`config.mk`:
```
export PLATFORM = asap7
export DESIGN_NAME = pattern_gen
export DESIGN_NICKNAME = d
export VERILOG_FILES = /design/src/rtl/pattern_gen.sv
export SDC_FILE = /design/constraint.sdc
export NUM_CORES = 1
export LEC_CHECK = 0
export BUFFER_PORTS_ARGS = -buffer_cell BUFx4_ASAP7_75t_R
export CAP_MARGIN = 10
export CORE_MARGIN = 1
export CORE_UTILIZATION = 50
export CORNER = TC
export CTS_CLUSTER_SIZE = 28
export DETAILED_ROUTE_END_ITERATION = 7
export GPL_TIMING_DRIVEN = 0
export PLACE_DENSITY_LB_ADDON = 0.08
export REMOVE_ABC_BUFFERS = 1
export SETUP_SLACK_MARGIN = 30.0
export SKIP_LAST_GASP = 1
export SLEW_MARGIN = 20
export SYNTH_ARGS = -nofsm -noshare
export SYNTH_HDL_FRONTEND = slang
export SYNTH_SLANG_ARGS = --single-unit
```
`constraint.sdc`:
```
# times in ps, capacitances in fF
create_clock -name clk -period 370 [get_ports clk]
set_clock_uncertainty 5 [all_clocks]
set_input_delay 74 -clock clk [delete_from_list [all_inputs] [get_ports clk]]
set_output_delay 74 -clock clk [all_outputs]
set_load 1 [all_outputs]
```
`src/rtl/pattern_gen.sv`:
```
`default_nettype none
// ============================================================================
// Module   : pattern_gen
// Purpose  : Serialises a latched parallel pattern onto one output line, MSB
//            first, one bit per clock, repeated (pattern_cnt + 1) times per
//            accepted trigger. Feeds the glitch output driver.
// Revision : 1.0 - initial release
// ============================================================================
module pattern_gen #(
  parameter int WIDTH     = 8,
  parameter int CNT_WIDTH = 8
) (
  input  logic                 clk,
  input  logic                 rst,
  input  logic                 en,
  input  logic [WIDTH-1:0]     pattern,
  input  logic [CNT_WIDTH-1:0] pattern_cnt,
  output logic                 out,
  output logic                 rdy,
  output logic                 done
);

  // Bit-index width kept at least 1 so a 1-bit pattern still elaborates.
  localparam int IDX_W = (WIDTH > 1) ? $clog2(WIDTH) : 1;
  localparam logic [IDX_W-1:0] IDX_LAST = IDX_W'(WIDTH - 1);

  typedef enum logic [0:0] {
    IDLE  = 1'b0,
    SHIFT = 1'b1
  } state_e;

  state_e               state_q, state_d;
  logic [WIDTH-1:0]     p_q, p_d;
  logic [CNT_WIDTH-1:0] n_q, n_d;
  logic [CNT_WIDTH-1:0] pass_q, pass_d;
  logic [IDX_W-1:0]     idx_q, idx_d;
  logic                 out_q, out_d;
  logic                 rdy_q, rdy_d;
  logic                 done_q, done_d;
  logic [WIDTH-1:0]     p_rot;

  // The pattern register rotates left each bit time, so after WIDTH bits it
  // holds the original pattern again and the next pass follows with no gap.
  // The rotate is written with shifts so WIDTH=1 still elaborates.
  assign p_rot = (p_q << 1) | (p_q >> (WIDTH - 1));

  // Next-state and next-output logic; outputs are computed one cycle ahead
  // so every port comes straight from a flop.
  always_comb begin
    state_d = state_q;
    p_d     = p_q;
    n_d     = n_q;
    pass_d  = pass_q;
    idx_d   = idx_q;
    out_d   = 1'b0;
    rdy_d   = 1'b0;
    done_d  = 1'b0;
    case (state_q)
      IDLE: begin
        rdy_d = 1'b1;
        if (en) begin
          state_d = SHIFT;
          p_d     = pattern;
          n_d     = pattern_cnt;
          pass_d  = '0;
          idx_d   = '0;
          out_d   = pattern[WIDTH-1];
          rdy_d   = 1'b0;
        end
      end
      SHIFT: begin
        p_d = p_rot;
        if (idx_q == IDX_LAST) begin
          idx_d = '0;
          // Pass counter never exceeds the latched N, so a full-scale
          // repeat count cannot wrap the counter before the run ends.
          if (pass_q == n_q) begin
            state_d = IDLE;
            rdy_d   = 1'b1;
            done_d  = 1'b1;
            out_d   = 1'b0;
          end else begin
            pass_d = pass_q + CNT_WIDTH'(1);
            out_d  = p_rot[WIDTH-1];
          end
        end else begin
          idx_d = idx_q + IDX_W'(1);
          out_d = p_rot[WIDTH-1];
        end
      end
      default: begin
        state_d = IDLE;
      end
    endcase
  end

  // State and output registers; reset takes priority over a trigger.
  always_ff @(posedge clk) begin
    if (rst) begin
      state_q <= IDLE;
      p_q     <= '0;
      n_q     <= '0;
      pass_q  <= '0;
      idx_q   <= '0;
      out_q   <= 1'b0;
      rdy_q   <= 1'b1;
      done_q  <= 1'b0;
    end else begin
      state_q <= state_d;
      p_q     <= p_d;
      n_q     <= n_d;
      pass_q  <= pass_d;
      idx_q   <= idx_d;
      out_q   <= out_d;
      rdy_q   <= rdy_d;
      done_q  <= done_d;
    end
  end

  assign out  = out_q;
  assign rdy  = rdy_q;
  assign done = done_q;

endmodule
`default_nettype wire

```
# After elaboration in Yosys (flattened, before gate mapping)
# Cells that the tools add are included.
# totals
regBits	31
latchBits	0
ramBits	0
romBits	0
output_inout_bits	3
mem_count	0
# op_classes
addsub	2
n_mul	0
div	0
magnitude_cmp	0
eq_ne	5
n_shift	0
n_mux	21
bitwise_logic	2
reduce_logical	3
# ops
op	n
2-to-1 mux 8 bit	4
one-hot mux 8 bit (2 select lines)	2
2-to-1 mux 1 bit	9
adder 8 x 1 -> 8 bit (second input constant)	1
== test 8 bit	1
OR 8 x 1 -> 8 bit	1
2-to-1 mux 3 bit	2
one-hot mux 1 bit (2 select lines)	3
one-hot mux 3 bit (2 select lines)	1
inequality test 2 bit (second input constant)	2
adder 3 x 1 -> 3 bit (second input constant)	1
== test 3 bit (second input constant)	1
AND reduction 3 bit	1
inequality test 2 x 1 -> 1 bit (second input constant)	1
AND reduction 2 bit	1
OR reduction 2 bit	1
NOT 1 bit	1

# Depth between registers and ports, before layout
# Gate-level depths: netlist of run 1.
# depth
ltp_word	4
depth_mapped	7
depth_no_buf	5

# Worst setup path before layout of run 1
# Ideal clock, no wire load.
# synth_timing
path_kind	reg-to-reg
startpoint	register pass_q[2]
endpoint	register pass_q[7]
setup_time_ps	21.6
t_arrival_ps	237.7
required_ps	343.4
slack_ps	105.7
stages_incl_launch_ff	6
synth_period_minus_slack_ps	264.3
path_cell_list	DFFHQNx1 OR4x1 OR2x2 OR4x1 OR3x1 AOI21x1
# synth_via
elab_chain_cells	4
word_cells_on_any_way	7
cone_classes	add/sub: 1; eq/ne: 2; mux: 3; reduce/logical: 1
# synth_rtl
item	line	text
from (decl)	35	logic [CNT_WIDTH-1:0] pass_q, pass_d;
from (signal assigned)	112	pass_q <= pass_d;
adder 8 x 1 -> 8 bit	83	pass_d = pass_q + CNT_WIDTH'(1);
2-to-1 mux 8 bit	77	if (pass_q == n_q) begin
2-to-1 mux 8 bit	73	if (idx_q == IDX_LAST) begin
one-hot mux 8 bit (2 select lines)	58	case (state_q)
# Parallel ways exist; a longest one is shown, timed or not. The select of a mux whose other input is x is not followed.
# A chain may end at the register's enable or synchronous reset.

# Worst setup path in the final report of run 1
# layout_timing
startpoint	register state_q
endpoint	register pass_q[6]
# layout_via
elab_chain_cells	3
word_cells_on_any_way	6
cone_classes	eq/ne: 3; mux: 1; bitwise: 1; reduce/logical: 1
# layout_rtl
item	line	text
from (decl)	32	state_e state_q, state_d;
from (signal assigned)	109	state_q <= state_d;
NOT 1 bit	--	
inequality test 2 bit (no line)	--	
AND reduction 3 bit (no line)	--	
# Parallel ways exist; a longest one is shown, timed or not.

==> flow_summary_export.csv, run 1 <==
group,metric,value,unit
worst_setup_path,r2r_setup_slack,64,ps
drt,drt-initial-drc-count,37,
floorplanning,rows,25,
placement,dpl.hpwl,295,µm
floorplanning,die_h,9.02,µm
cells_and_area,diodes,0,
timing,drv_slew,0,
timing,rsz0062_at_grt,"false",
yosys,yosysSeqAreaShare,36.7,%
global_route,grt.overflow.total,0,
drt,drc_errors,0,
floorplanning,die_area,81.3,µm²
placement,io_buffers,21,
drt,vias,1607,
cts,cts-root-buf,"BUFx2",
cts,clkTransAtPathRegs,29,ps
drt,wl,405,µm
power,power_density,7490,mW/mm²
drt,wl_m4,27,µm
global_route,grt_max_degree,24,
power,ir_drop,1500,µV
yosys,synth_cells,181,
floorplanning,dieWidth,9.02,µm
drt,drt-m2-wl,157,µm
cts,post-cts-setup-buffer-count,0,
worst_setup_path,required,411,ps
yosys,ys_top_cells_by_area,"DFFHQNx1, OA211x2, NAND2x1, XNOR2x2, XOR2x2",
worst_setup_path,worstSetupPathType,"reg -> reg",
yosys,synth_seq_cells,31,
worst_setup_path,crit_arrival,347,ps
cts,clock_path_buffers,2,
cts,ctsResizeCount,0,
global_route,grt_pass1_wl,681,µm
drt,drtPass1Iterations,2,
worst_setup_path,critPathMaxStageDelay,91,ps
drt,ant_nets,0,
timing,fin_setup_tns,0,ps
worst_setup_path,crit_fanout,14,
yosys,synth.distinct_cells,25,
yosys,syn-cell-area,24.6,µm²
timing,setup_viol,0,
worst_setup_path,rr_startpoint,"state_q",
cts,cts_buffers,5,
timing,fin_crit,306,ps
placement,globalplace.congestion,0.502,
worst_setup_path,path_cells,"OR3x1 > OR2x2 > AO21x1 > OR4x1 > AND4x1",
cells_and_area,layout-area-overhead-vs-synth,12.9,%
worst_setup_path,slowest_stage,"DFFHQNx1",
power,power.leakage,22.8,nW
floorplanning,boundaryPins,22,
timing,finalHoldViolations,0,
cts,htree_levels,2,
floorplanning,start_util,52.3,%
timing,tightest_slew,191,ps
timing,post-route-period-util,82.8,%
worst_setup_path,worstSetupStartpointType,"flop",
cts,tritoncts,"done",
cts,clk-insertion-delay-late,50,ps
worst_setup_path,end_kind,"flop",
run,max-cap-violations,0,
yosys,synth_top_area_share,36.7,%
cts,cts.sinks,31,
timing,clock.fmax,3270,MHz
hold_path,hp-start,"rst",
cts,postCtsHoldBufs,0,
timing,relSlewSlack,40.5,%
global_route,grt_usage,6.85,%
worst_setup_path,startpoint,"state_q",
drt,routed_via_density,6.51,
floorplanning,core_area,47.0,µm²
yosys,yosysWarnings,1,
drt,wl_per_cell,1.64,µm
placement,dpl_cell_area,27.1,µm²
yosys,synth_area_leader_cell,"DFFHQNx1",
status,status,"finished, final reports clean",
yosys,syn_avg_cell_area,0.136,µm²
cells_and_area,finalNetCount,215,
drt,wl_m3,197,µm
cells_and_area,drive_gt1_share,40.6,%
cells_and_area,stdcell_area,27.8,µm²
global_route,grt_pass1_vias,1581,
hold_path,hp-class,"in -> reg",
path summary, 6_finish.rpt:
check | end | cells after the start
hold / removal | pass_q[7] | 2
hold reg to reg | p_q[6] | 1
setup reg to reg | pass_q[6] | 5
setup / recovery | pass_q[6] | 5
stage by stage:
stage	utilization [%]	instances	hold WS, ps	setup slack (ps)	total power, W
4_1_cts	59.1	247	47.9	66.8	0.000209
3_3_place_gp	57.6	239	52.6	65.4	0.000149
2_1_floorplan	-	168	51.5	93.9	0.000138
5_1_grt	59.1	247	45.7	56.1	0.000214
6_report	59.1	247	49.6	63.7	0.000208
3_5_place_dp	57.6	239	53.2	63.6	0.000149
cells in the mapped netlist (all sizes together):
| library cell | number |
|---|---|
| AOI21 | 3 |
| OR2 | 4 |
| AO21 | 4 |
| NOR2 | 8 |
| OA211 | 17 |
| OR4 | 5 |
| AND2 | 7 |
| NAND2 | 20 |
| BUF | 13 |
| OR3 | 10 |
| OR5 | 1 |
| XNOR2 | 9 |
| DFFHQN | 31 |
| AO32 | 1 |
| INV | 11 |
| OA21 | 6 |
| AND4 | 6 |
| AO221 | 1 |
| AOI211 | 7 |
| AND3 | 5 |
| XOR2 | 8 |
| OAI21 | 4 |
per-layer routing:
layer | vias to the layer above | part of all wire [%] | GRT usage (%)
M1 | 659 | - | -
M2 | 862 | 39 | 14.3
M3 | 63 | 49 | 13.4
M4 | 23 | 6.7 | 2.50
M5 | 0 | 5.7 | 3.33
M6 | 0 | 0 | 0
M7 | - | 0 | 0
logic make-up after synthesis:
group / Yosys count / share of synthesized area [%]
AND/OR/NAND/NOR: 66 / 24.2
AO/OA/AOI/OAI: 43 / 21.3
flip-flops: 31 / 36.7
buffers and inverters: 24 / 6.64
XOR/XNOR: 17 / 11.1
cell usage in the layout, fill, tap and decap left out, types with 8 or more instances in the layout:
| cell type | n |
|---|---|
| BUFx4 | 21 |
| OA211x2 | 17 |
| DFFHQNx1 | 31 |
| NOR2x1 | 8 |
| NAND2x1 | 20 |
| OR3x1 | 10 |
| XNOR2x2 | 9 |
| INVx1 | 11 |
| XOR2x2 | 8 |
where the power goes:
| group | total, W | internal, W | switching [W] |
|---|---|---|---|
| Combinational | 0.0000352 | 0.0000203 | 0.0000148 |
| Sequential | 0.000110 | 0.000104 | 0.00000546 |
| Clock | 0.0000628 | 0.0000302 | 0.0000325 |
| Total | 0.000208 | 0.000155 | 0.0000528 |
sequential cells by signal (all words and copies together) (netlist names):
register and count:
n_q 8, p_q 8, pass_q 8, idx_q 3
done 1, out 1, rdy 1, state_q 1
area by class of cell:
| type | count | area (µm²) |
|---|---|---|
| well taps | 50 | 1.46 |
| multi-input cells | 126 | 13.9 |
| inverters | 11 | 0.481 |
| clock buffers | 8 | 0.714 |
| fillers | 249 | 19.2 |
| repair buffers | 21 | 2.14 |
| flip-flops and latches | 31 | 9.04 |
worst max-delay path: cells and delay by family (launching register included):
kind / cells / cell delay [ps]
simple gates: 4 / 151
flops: 1 / 91
compound gates: 1 / 50
Power figures use the tool's default switching activity.
==> run 2, diff against run 1 <==
- clock period: 370 -> 250 ps (I/O delays scaled with it)
==> flow_summary_export.csv, run 2 (synthesized netlist as in run 1, its figures left out) <==
group,metric,value,unit
floorplanning,start_util,52.3,%
drt,drtPass1Iterations,3,
drt,ant_nets,0,
cells_and_area,diodes,0,
worst_setup_path,rr_startpoint,"pass_q[0]",
worst_setup_path,reg2reg_depth,6,
floorplanning,die_h,9.02,µm
global_route,grt_pass1_vias,1685,
cells_and_area,regArea,9.13,µm²
worst_setup_path,r2r_setup_slack,-13,ps
cells_and_area,num-fill-cells,249,
placement,dpl.hpwl,295,µm
status,violations,"negative setup slack",
cells_and_area,post-route-util,63.8,%
drt,vias,1713,
drt,drc_errors,0,
cells_and_area,drive_gt1_share,51.1,%
cts,cts_buffers,5,
cts,clk-insertion-delay-late,51,ps
hold_path,hold_end,"pass_q[7]",
drt,wl,451,µm
global_route,grt_usage,7.49,%
floorplanning,boundaryPins,22,
drt,routed_via_density,6.37,
run,max-cap-violations,0,
placement,globalplace.congestion,0.502,
cts,cts.sinks,31,
worst_setup_path,crit_arrival,304,ps
power,power.leakage,27.5,nW
hold_path,min_delay_path_depth,2,
placement,io_buffers,21,
timing,tightest_slew,107,ps
worst_setup_path,required,291,ps
timing,fin_crit,263,ps
timing,finalHoldViolations,0,
cts,tritoncts,"done",
cells_and_area,finalNetCount,237,
timing,rsz0062_at_grt,"true",
worst_setup_path,end_kind,"flop",
hold_path,hp-class,"in -> reg",
cts,cts-root-buf,"BUFx2",
timing,setup_viol,5,
floorplanning,core_area,47.0,µm²
floorplanning,rows,25,
cts,htree_levels,2,
cells_and_area,multi_input_area,14.2,µm²
status,status,"finished with violations",
timing,relSlewSlack,66.7,%
timing,setup_slack,-13.0,ps
timing,clock.fmax,3800,MHz
power,power_density,10400,mW/mm²
cts,postCtsHoldBufs,0,
global_route,grt_pass1_wl,744,µm
worst_setup_path,worstSetupStartpointType,"flop",
global_route,grt.overflow.total,0,
timing,post-route-period-util,105,%
cells_and_area,reg_top3,"n_q (8), p_q (8), pass_q (8)",
cells_and_area,final_cell_mix,"DFFHQNx1, BUFx4, NAND2x1",
cells_and_area,layout-area-overhead-vs-synth,21.9,%
floorplanning,die_area,81.3,µm²
floorplanning,dieWidth,9.02,µm
drt,wl_per_cell,1.68,µm
worst_setup_path,r2r_end,"pass_q[5]",
global_route,grt_max_degree,24,
timing,hold_ws,24.4,ps
worst_setup_path,crit_fanout,4,
cts,clkTransAtPathRegs,29,ps
worst_setup_path,worstSetupPathType,"reg -> reg",
drt,drt-initial-drc-count,24,
cells_and_area,final_common_cell,"DFFHQNx1",
timing,drv_slew,0,
cts,clock_path_buffers,2,
hold_path,hp-start,"rst",
power,ir_drop,2280,µV
-- run 2: changes by cell type in the layout (fill, tap and decap cells not counted), sizes merged --
cell,before,now
NAND2,20,21
AO21,4,5
BUF,29,49
-- run 2: critical path: stages (launching register included) --
cell      delay (ps)
DFFHQNx2          73
BUFx3             25
XOR2x2            25
OR4x1             40
OA211x2           36
AO21x1            22
OA211x2           31
-- run 2: stage by stage --
| step | setup TNS (ps) | power [W] | setup slack [ps] | instance area [µm²] | instances |
|---|---|---|---|---|---|
| finish | -25.7 | 0.000313 | -13.0 | 30.0 | 269 |
| global route | -67.1 | 0.000323 | -19.8 | 30.0 | 269 |
| CTS | -19.8 | 0.000314 | -12.8 | 29.8 | 267 |
| detailed placement | -728 | 0.000221 | -49.3 | 27.1 | 239 |
| global placement | -651 | 0.000220 | -45.3 | 27.1 | 239 |
| floorplan | -149 | 0.000204 | -26.1 | 23.5 | 168 |
-- run 2: final cells by class --
| class | instances | share of cell area [%] |
|---|---|---|
| clock buffer | 8 | 2.38 |
| tap | 50 | 4.86 |
| multi-input combinational | 128 | 47.4 |
| sequential | 31 | 30.4 |
| timing repair buffer | 41 | 13.2 |
| inverter | 11 | 1.70 |
-- run 2: power breakdown --
part	switching (W)	internal, W
Sequential	0.00000648	0.000155
Clock	0.0000483	0.0000447
Combinational	0.0000257	0.0000327
Total	0.0000805	0.000232
-- run 2: timing repair --
item                       CTS  global route
setup buffers               19             1
resized for setup           13             0
pin swaps                   11             9
setup endpoints to repair   31            17
cloned                       1             1
-- run 2: worst max-delay path by stage --
stage | to | slack [ps] | startpoint
2_1_floorplan | pass_q[6] | -26 | state_q
3_3_place_gp | pass_q[6] | -45 | state_q
3_5_place_dp | pass_q[6] | -49 | state_q
4_1_cts | pass_q[5] | -13 | pass_q[0]
5_1_grt | pass_q[5] | -20 | pass_q[0]
6_report | pass_q[5] | -13 | pass_q[0]
-- run 2: metal layers --
metal / up-vias / GRT usage (%) / routed length, µm / part of all wire (%)
M3: 84 / 14.8 / 223 / 49
M5: 0 / 3.33 / 22 / 4.9
M7: - / 0 / 0 / 0
M4: 23 / 2.50 / 41 / 9.1
M2: 900 / 16.0 / 164 / 36
M6: 0 / 0 / 0 / 0
M1: 706 / - / - / -
